**src/rtl/snn_inference_ctrl.sv**
```systemverilog
// Inference sequencer for the integrate-and-fire network: clear, stream timesteps, drain, argmax.
// Optional macro SNN_CTRL_COUNTS_OUT_EN exposes the live per-neuron spike counters on spike_counts.
module snn_inference_ctrl #(
  parameter int NUM_INPUTS       = 4,
  parameter int NUM_OUTPUTS      = 4,
  parameter int NUM_TIMESTEPS    = 16,
  parameter int RESET_CYCLES     = 2,
  parameter int DRAIN_CYCLES     = 1,
  parameter int CNT_WIDTH        = 8,
  parameter int WEIGHT_SIZE      = 32,
  parameter int LAYER_ADDR_WIDTH = 32,
  localparam int CLS_W = (NUM_OUTPUTS > 1) ? $clog2(NUM_OUTPUTS) : 1
) (
  input  logic                        clk,
  input  logic                        rst,
  input  logic                        start,
  output logic                        busy,
  output logic                        done,
  output logic [CLS_W-1:0]            class_out,
  output logic [CNT_WIDTH-1:0]        max_count,
  input  logic                        in_valid,
  input  logic [NUM_INPUTS-1:0]       in_spikes,
  output logic                        in_ready,
  output logic                        net_rst,
  output logic [NUM_INPUTS-1:0]       net_spike_in,
  input  logic [NUM_OUTPUTS-1:0]      net_spike_out,
  input  logic [LAYER_ADDR_WIDTH-1:0] host_addr,
  input  logic [WEIGHT_SIZE-1:0]      host_din,
  input  logic                        host_wen,
  output logic [WEIGHT_SIZE-1:0]      host_dout,
  output logic                        host_err,
  output logic [LAYER_ADDR_WIDTH-1:0] mem_addr,
  output logic [WEIGHT_SIZE-1:0]      mem_din,
  output logic                        mem_wen,
  input  logic [WEIGHT_SIZE-1:0]      mem_dout,
  output logic [2:0]                  state_dbg
`ifdef SNN_CTRL_COUNTS_OUT_EN
  ,
  output logic [NUM_OUTPUTS*CNT_WIDTH-1:0] spike_counts
`endif
);

  // Input handshake: a vector is consumed on any cycle where in_valid & in_ready;
  // in_ready is high exactly while the controller is in RUN.

  localparam int TS_W = $clog2(NUM_TIMESTEPS + 1);
  localparam int RC_W = $clog2(RESET_CYCLES + 1);
  localparam int DR_W = (DRAIN_CYCLES > 0) ? $clog2(DRAIN_CYCLES + 1) : 1;

  localparam logic [TS_W-1:0]      TS_LAST   = TS_W'(NUM_TIMESTEPS - 1);
  localparam logic [RC_W-1:0]      RC_LAST   = RC_W'(RESET_CYCLES - 1);
  localparam logic [DR_W-1:0]      DR_LAST   = DR_W'((DRAIN_CYCLES > 0) ? DRAIN_CYCLES - 1 : 0);
  localparam logic [CLS_W-1:0]     SCAN_LAST = CLS_W'(NUM_OUTPUTS - 1);
  localparam logic [CNT_WIDTH-1:0] CNT_MAX   = '1;

  typedef enum logic [2:0] {
    IDLE   = 3'd0,
    CLEAR  = 3'd1,
    RUN    = 3'd2,
    DRAIN  = 3'd3,
    ARGMAX = 3'd4,
    DONE   = 3'd5
  } state_t;

  state_t               state;
  logic [TS_W-1:0]      ts_cnt;
  logic [RC_W-1:0]      rc_cnt;
  logic [DR_W-1:0]      dr_cnt;
  logic [CLS_W-1:0]     scan_idx;
  logic [CLS_W-1:0]     best_idx;
  logic [CNT_WIDTH-1:0] best_val;
  logic [CNT_WIDTH-1:0] cnt [NUM_OUTPUTS];
  logic                 count_en;
  logic                 scan_gt;

  assign count_en     = (state == RUN) || (state == DRAIN);
  assign scan_gt      = cnt[scan_idx] > best_val;
  assign net_spike_in = (in_ready && in_valid) ? in_spikes : '0;
  assign state_dbg    = state;

  // Weight port is owned by the host except that writes are blocked mid-inference.
  assign mem_addr  = host_addr;
  assign mem_din   = host_din;
  assign host_dout = mem_dout;
  assign mem_wen   = host_wen & ~busy;

  always_ff @(posedge clk or negedge rst) begin
    if (!rst) begin
      state     <= IDLE;
      busy      <= 1'b0;
      done      <= 1'b0;
      class_out <= '0;
      max_count <= '0;
      in_ready  <= 1'b0;
      net_rst   <= 1'b1;
      host_err  <= 1'b0;
      ts_cnt    <= '0;
      rc_cnt    <= '0;
      dr_cnt    <= '0;
      scan_idx  <= '0;
      best_idx  <= '0;
      best_val  <= '0;
      for (int i = 0; i < NUM_OUTPUTS; i++) cnt[i] <= '0;
    end else begin
      host_err <= host_wen & busy;
      done     <= 1'b0;
      if (count_en) begin
        for (int i = 0; i < NUM_OUTPUTS; i++) begin
          if (net_spike_out[i] && (cnt[i] != CNT_MAX)) cnt[i] <= cnt[i] + 1'b1;
        end
      end
      case (state)
        IDLE: begin
          net_rst <= 1'b0;
          if (start) begin
            state   <= CLEAR;
            busy    <= 1'b1;
            net_rst <= 1'b1;
            rc_cnt  <= '0;
            ts_cnt  <= '0;
            dr_cnt  <= '0;
            for (int i = 0; i < NUM_OUTPUTS; i++) cnt[i] <= '0;
          end
        end
        CLEAR: begin
          if (rc_cnt == RC_LAST) begin
            state    <= RUN;
            net_rst  <= 1'b0;
            in_ready <= 1'b1;
          end else begin
            rc_cnt <= rc_cnt + 1'b1;
          end
        end
        RUN: begin
          if (in_valid) begin
            ts_cnt <= ts_cnt + 1'b1;
            if (ts_cnt == TS_LAST) begin
              in_ready <= 1'b0;
              scan_idx <= '0;
              best_idx <= '0;
              best_val <= '0;
              state    <= (DRAIN_CYCLES == 0) ? ARGMAX : DRAIN;
            end
          end
        end
        DRAIN: begin
          if (dr_cnt == DR_LAST) begin
            state <= ARGMAX;
          end else begin
            dr_cnt <= dr_cnt + 1'b1;
          end
        end
        ARGMAX: begin
          // Strictly-greater replacement keeps the lowest index on ties.
          if (scan_gt) begin
            best_val <= cnt[scan_idx];
            best_idx <= scan_idx;
          end
          if (scan_idx == SCAN_LAST) begin
            state     <= DONE;
            done      <= 1'b1;
            class_out <= scan_gt ? scan_idx : best_idx;
            max_count <= scan_gt ? cnt[scan_idx] : best_val;
          end else begin
            scan_idx <= scan_idx + 1'b1;
          end
        end
        DONE: begin
          busy  <= 1'b0;
          state <= IDLE;
        end
        default: state <= IDLE;
      endcase
    end
  end

`ifdef SNN_CTRL_COUNTS_OUT_EN
  for (genvar g = 0; g < NUM_OUTPUTS; g++) begin : g_counts
    assign spike_counts[g*CNT_WIDTH +: CNT_WIDTH] = cnt[g];
  end
`endif

endmodule

```
**config.mk**
```make
export PLATFORM = asap7
export DESIGN_NAME = snn_inference_ctrl
export DESIGN_NICKNAME = d
export VERILOG_FILES = /design/src/rtl/snn_inference_ctrl.sv
export SDC_FILE = /design/constraint.sdc
export NUM_CORES = 1
export LEC_CHECK = 0
export ABC_AREA = 1
export BUFFER_PORTS_ARGS = -buffer_cell BUFx2_ASAP7_75t_R
export CAP_MARGIN = 5
export CELL_PAD_IN_SITES_DETAIL_PLACEMENT = 0
export CELL_PAD_IN_SITES_GLOBAL_PLACEMENT = 1
export CORE_AREA = 2 2 16.5 16.7
export CORNER = BC
export DETAILED_ROUTE_END_ITERATION = 10
export DIE_AREA = 0 0 18.5 18.7
export PLACE_DENSITY = 0.89
export SYNTH_ARGS = -nofsm -noshare
export SYNTH_HDL_FRONTEND = slang
export SYNTH_SLANG_ARGS = --single-unit
```
**constraint.sdc**
```tcl
# times in ps, capacitances in fF
create_clock -name clk -period 340 [get_ports clk]
set_clock_uncertainty 5 [all_clocks]
set_input_delay 0 -clock clk [delete_from_list [all_inputs] [get_ports clk]]
set_output_delay 0 -clock clk [all_outputs]
set_load 1 [all_outputs]
```
==> reports/results.txt, run 1 <==
1st-pass router iterations: 3
Final number of hold-violating endpoints: 8
# nets final: 893
R2R Setup Slk: 40 ps
Post-route cell area: 88.52 µm²
Largest net degree at the start of global routing: 49
Period utilization: 88.18%
F_max: 3336 MHz
# setup viols final: 0
Status: complete, but fails checks
Routed Antenna Nets: 0
Dpl hpwl: 1096 µm
#FFs+latches synth: 69
Hold slack final: -1.482 ps
Die H: 18.70 µm
M2 wire length: 675 µm
Critical path data arrival time: 328 ps
Final WL: 1836 µm
Placer Congestion: 0.5539
Syn. warnings: 1
R2R cell count: 12
R2R Path Start: scan_idx[0]$_DFFE_PN0P_
Post-synthesis sequential area ratio: 33.39%
Prevailing post-synth register cell: DFFASRHQNx1
Synth cell count leaders: BUFx2, INVx1, NAND2x1
M3 wire len: 820 µm
Slowest Stage Delay on Critical Path: 50 ps
Initial drt markers: 121
Max VDD drop: 6324 µV
CP Cell Sequence: BUFx6f, NAND2x1, INVx1, NOR2x1, OAI21x1, NAND2x1, NOR2x1, NAND2x1, OAI21x1, NAND3x1, NAND2x1, OAI21x1
Count of different cell masters after synthesis: 32
Htree depth: 3
CP Launch Type: flop
Utilization after layout: 42.90%
Global route overflow: 0
Setup TNS: 0 ps
Dpl cell area: 78.47 µm²
Share of the synthesized area in the top cell type: 33.39%
CTS tree: done
Drt drc: 0
Wire per inst: 2.051 µm
Clock-pin slew on the worst setup and hold paths: 18 ps
Area of the multi-input gates: 38.67 µm²
Min cycle time layout: 299.8 ps
Clock tree root buffer cell: BUFx4
RSZ-0062 raised after global routing: no
Filler Cell Count: 1107
Worst-Margin Slew: 175.9 ps
Mapped Cells: 665
Max_cap viols: 0
Port-buffer cells: 35
Clock Path Buffers: 2
Core area: 206.3 µm²
CP Launch Point: scan_idx[0]$_DFFE_PN0P_
Share of cells above drive strength 1: 28.01%
First-pass GRT wire length: 2875 µm
Critical Setup Path Class: reg -> reg
Worst hold path type: in -> async
Initial core utilization: 37.97%
Leakage: 45.30 nW
Clock sinks: 69
Post-synth top area cell: DFFASRHQNx1
Max transition margin: 45.04%
Boundary pin count: 228
Power, Total: 0.001963 W
Antenna Cells: 0
Clock latency on the worst-skew pair: 49 ps
M4 routed wirelength: 194 µm
Worst EP required: 368 ps
Average size of a mapped cell: 0.1178 µm²
Vias in the first global route: 5381
P per Cell Area: 22180 nW/µm²
Power Internal: 0.0009418 W
TritonCTS buffer count: 9
Via count: 5721
Die width: 18.50 µm
Sequential share of power: 22.9%
Switching power: 0.001021 W
Gr usage total: 6.346%
Combinational power share: 65.4%
Synth top area cells: DFFASRHQNx1, OAI21x1, BUFx2, NAND2x1, NOR2x1
Sw Share: 52.03%
Clock network power share: 11.8%
Failing checks: hold timing
Critical path fanouts, max: 38
P&R area growth vs syn: 12.99%
Vias per cell: 6.392
Final Slew Violations: 0
Slowest library cell on the worst path: DFFASRHQNx1
Sequential Area: 26.16 µm²
Most frequent cell after synthesis: BUFx2
CP endpoint kind: flop
Row cnt: 53
Asr flop ratio synth: 100.0%
Most used cell, CP: NAND2x1
Die Area: 346.0 µm²
Cell area after synthesis: 78.34 µm²
[kinds of logic (layout without fill, tap and decap cells)]
group	Yosys count	in the layout	synth area share (%)
xor gates and xnor gates	2	2	0.4095
buffers and inverters	212	268	17.20
DFF	69	69	33.39
and+or+nand+nor	231	231	27.77
AOI/OAI and AO/OA	150	150	21.18
other	1	69	0.05583
[area by class of cell]
class                      count  share of cell area (%)
tie                           69                   3.410
multi-input combinational    383                   43.68
tap                          106                   3.492
clock buffer                  11                   1.499
timing repair buffer         153                   12.81
sequential                    69                   29.55
clock inverter                 5                  0.5436
inverter                      99                   5.007
[registers in the layout (all words and copies together), names as in the netlist]
register	flops
state_dbg	3
rc_cnt	2
host_err	1
scan_idx	2
class_out	2
cnt	32
best_idx	2
max_count	8
best_val	8
done	1
net_rst	1
in_ready	1
ts_cnt	5
busy	1
[power by group through the flow]
stage                     Clock, W  Sequential (W)  Combinational [W]
after floorplan                  0        0.000439            0.00120
after global placement           0        0.000455            0.00125
after detailed placement         0        0.000456            0.00125
after CTS                 0.000236        0.000449            0.00129
after global routing      0.000246        0.000455            0.00136
final                     0.000231        0.000449            0.00128
[metal layers]
layer  vias up  share of wire, %  global-route usage [%]
M7           -                 0                       0
M6           0                 0                       0
M5           0               8.0                   2.624
M4         150                11                   3.155
M3         423                45                   11.58
M2        2969                37                   13.90
M1        2179                 -                       -
[placed cells by master, fill, tap and decap left out, drive strengths merged]
| cell type | netlist | routed |
|---|---|---|
| BUF | 113 | 164 |
| INV | 99 | 104 |
| NAND2 | 79 | 79 |
| NOR2 | 71 | 71 |
| DFFASRHQN | 69 | 69 |
| TIEHI | 1 | 69 |
| OAI21 | 66 | 66 |
| AOI21 | 38 | 38 |
| AND3 | 36 | 36 |
| AO21 | 23 | 23 |
| AND2 | 17 | 17 |
| OA21 | 17 | 17 |
| NAND3 | 11 | 11 |
| OR2 | 5 | 5 |
| OA211 | 4 | 4 |
| OR4 | 4 | 4 |
| NOR3 | 4 | 4 |
| OR5 | 2 | 2 |
| XOR2 | 2 | 2 |
| OR3 | 1 | 1 |
| AND5 | 1 | 1 |
| AO22 | 1 | 1 |
| AO32 | 1 | 1 |
[worst paths after layout]
path                                                 to
worst min register to register         busy$_DFFE_PN0P_
min in group clk                       cnt[8]$_DFF_PN0_
worst max register to register  best_val[6]$_DFFE_PN0P_
worst max-delay path            best_val[6]$_DFFE_PN0P_
worst min-delay path                  cnt[23]$_DFF_PN0_
max in group asynchronous             cnt[11]$_DFF_PN0_
[through the flow]
step	std cells	setup slack (ps)	hold WS (ps)
6_report	895	40.20	-1.482
5_1_grt	895	26.94	2.800
4_1_cts	895	46.41	2.540
3_5_place_dp	766	49.39	-4.979
3_3_place_gp	766	52.50	-4.979
2_1_floorplan	733	87.81	-30.79
[worst max-delay path, delay by kind of cell (launching register included)]
kind	cells	cell delay, ps
buffers and inverters	2	40
and+or+nand+nor	7	120
DFF	1	50
AOI/OAI and AO/OA	3	55
[what timing repair did]
| item | in CTS | in global routing |
|---|---|---|
| setup endpoints to repair | 0 | 0 |
| endpoints found under the hold margin | 172 | 0 |
| setup buffers | 0 | 0 |
| hold buffers | 113 | 0 |
| resized for setup | 0 | 0 |
(Power assumes the default switching activity.)
==> run 2: changes to the inputs <==
BUFFER_PORTS_ARGS = -buffer_cell BUFx4_ASAP7_75t_R   (was -buffer_cell BUFx2_ASAP7_75t_R)
==> run 2 against run 1 <==
Net effect:
- the flow now finishes without violations
- critical path depth decreased by 1
- global-route usage fell by 0.16 points
- total power increased by 1.1%
- clock-buffer cell count unchanged
- wire length decreased by 1.1%
- worst setup slack worse by 2.5 ps
==> reports/results.txt, run 2 (synthesis gave the netlist of run 1 again) <==
Clock tree root buffer cell: BUFx4
M3 wire len: 804 µm (-2.0%)
Max_cap viols: 0 (unchanged)
Initial drt markers: 147 (+21%)
Routed Antenna Nets: 0 (unchanged)
Max reg flops: 32 (unchanged)
# nets final: 893 (unchanged)
Core area: 206.3 µm² (unchanged)
Filler Cell Count: 1107 (unchanged)
Max VDD drop: 6410 µV (+1.4%)
Hold Path End: cnt[17]$_DFF_PN0_
Worst hold stages: 5
Antenna Cells: 0 (unchanged)
Row cnt: 53 (unchanged)
Hold slack final: 2.795 ps (+4.277 ps)
Clock-pin slew on the worst setup and hold paths: 19 ps (about the same)
Placer Congestion: 0.5544 (about the same)
Die Area: 346.0 µm² (unchanged)
Worst-Margin Slew: 238.9 ps (+63.05 ps)
Commonest non-fill, non-tap cells in the layout: BUFx2, INVx1, NAND2x1
Most common cell after layout, fill and taps aside: BUFx2
P per Cell Area: 22160 nW/µm² (about the same)
Worst EP required: 369 ps (about the same)
RSZ-0062 raised after global routing: no
R2R Path Start: scan_idx[0]$_DFFE_PN0P_
Clock sinks: 69 (unchanged)
Final WL: 1816 µm (-1.1%)
Clock Path Buffers: 2 (unchanged)
Min cycle time layout: 302.3 ps (+2.476 ps)
Utilization after layout: 43.42% (+0.52 points)
Die width: 18.50 µm (unchanged)
Reg-to-reg endpoint: best_val[2]$_DFFE_PN0P_
CP Launch Type: flop
Max transition margin: 25.33% (-20 points)
Setup repair bufs after CTS: 0 (unchanged)
Clock latency on the worst-skew pair: 49 ps (about the same)
M4 routed wirelength: 189 µm (-2.6%)
Area of the multi-input gates: 38.67 µm² (unchanged)
Max layer used: M5
Period utilization: 88.91% (+0.73 points)
CTS tree: done
P&R area growth vs syn: 14.35%
Final number of hold-violating endpoints: 0 (-8)
Dpl hpwl: 1078 µm (-1.7%)
Fin cells: 895 (unchanged)
Dpl cell area: 79.34 µm² (+1.1%)
Post-route cell area: 89.58 µm² (+1.2%)
Setup TNS: 0 ps (unchanged)
Status: complete, no violations
Gr usage total: 6.184% (-0.16 points)
Port-buffer cells: 35 (unchanged)
Critical Setup Path Class: reg -> reg
Post-Place Cells: 765 (-0.13%)
First-pass GRT wire length: 2799 µm (-2.6%)
Initial core utilization: 37.97% (unchanged)
Global route overflow: 0 (unchanged)
R2R Setup Slk: 38 ps (-2 ps)
TritonCTS buffer count: 9 (unchanged)
Htree depth: 3 (unchanged)
Vias per cell: 6.408 (+0.24%)
Sequential Area: 26.16 µm² (unchanged)
Biggest register: cnt
M2 wire length: 677 µm (+0.30%)
Drt drc: 0 (unchanged)
Critical path data arrival time: 331 ps (+3 ps)
Die H: 18.70 µm (unchanged)
Final Slew Violations: 0 (unchanged)
Via count: 5735 (+0.24%)
Critical path fanouts, max: 38 (unchanged)
Share of cells above drive strength 1: 28.01% (unchanged)
R2R cell count: 11 (-1)
Boundary pin count: 228 (unchanged)
Wire per inst: 2.029 µm (-1.1%)
# setup viols final: 0 (unchanged)
CP endpoint kind: flop
Worst hold path type: in -> reg
HP Start: net_spike_out[1]
Largest net degree at the start of global routing: 69 (+41%)
Leakage: 46.22 nW (+2.0%)
F_max: 3308 MHz (-0.82%)
Largest registers: cnt x32, best_val x8, max_count x8
Vias in the first global route: 5373 (-0.15%)
1st-pass router iterations: 2 (-1)
[run 2: layout make-up]
| class | count | share of cell area [%] |
|---|---|---|
| flip-flops and latches | 69 | 29.20 |
| repair buffers | 153 | 13.72 |
| multi-input cells | 383 | 43.16 |
| tie cells | 69 | 3.369 |
| inverters | 99 | 4.948 |
| clock buffers | 11 | 1.367 |
| clock inverters | 5 | 0.7813 |
| well taps | 106 | 3.451 |
[run 2: repair_timing]
action / 4_1_cts / 5_1_grt
gates resized for setup: 0 / 0
hold buffers: 114 / 0
hold endpoints to repair: 180 / 0
[run 2: layer usage]
layer / GRT usage [%] / up-vias
M3: 11.27 / 423
M4: 3.223 / 148
M5: 2.670 / 0
M1: - / 2179
M7: 0 / -
M6: 0 / 0
M2: 13.33 / 2985
[run 2: through the flow]
step | worst slack, ps | power, W
6_report | 37.72 | 0.001985
5_1_grt | 30.52 | 0.002072
4_1_cts | 43.35 | 0.001998
3_5_place_dp | 47.64 | 0.001738
3_3_place_gp | 51.94 | 0.001730
2_1_floorplan | 87.81 | 0.001640
[run 2: worst max path at each step]
stage,cells after the start,start,to
6_report,11,scan_idx[0]$_DFFE_PN0P_,best_val[2]$_DFFE_PN0P_
2_1_floorplan,12,scan_idx[0]$_DFFE_PN0P_,best_idx[0]$_DFFE_PN0P_
4_1_cts,12,scan_idx[0]$_DFFE_PN0P_,best_val[2]$_DFFE_PN0P_
5_1_grt,12,scan_idx[0]$_DFFE_PN0P_,best_val[1]$_DFFE_PN0P_
3_5_place_dp,12,scan_idx[0]$_DFFE_PN0P_,best_val[2]$_DFFE_PN0P_
3_3_place_gp,12,scan_idx[0]$_DFFE_PN0P_,best_val[2]$_DFFE_PN0P_
[run 2: critical path, stage by stage (launching register included)]
cell and delay, ps:
DFFASRHQNx1 50, BUFx6f 29, OR2x2 26, AOI21x1 12, OAI21x1 15, NAND2x1 17, NOR2x1 12, NAND2x1 18
OAI21x1 37, NAND3x1 22, NAND2x1 13, OAI21x1 10
[run 2: where the power goes]
group / internal, W / total [W] / leakage, nW / switching (W)
registers: 0.000362 / 0.000451 / 7.25 / 0.0000885
clock network: 0.0000980 / 0.000224 / 1.34 / 0.000126
logic: 0.000499 / 0.00131 / 37.6 / 0.000811
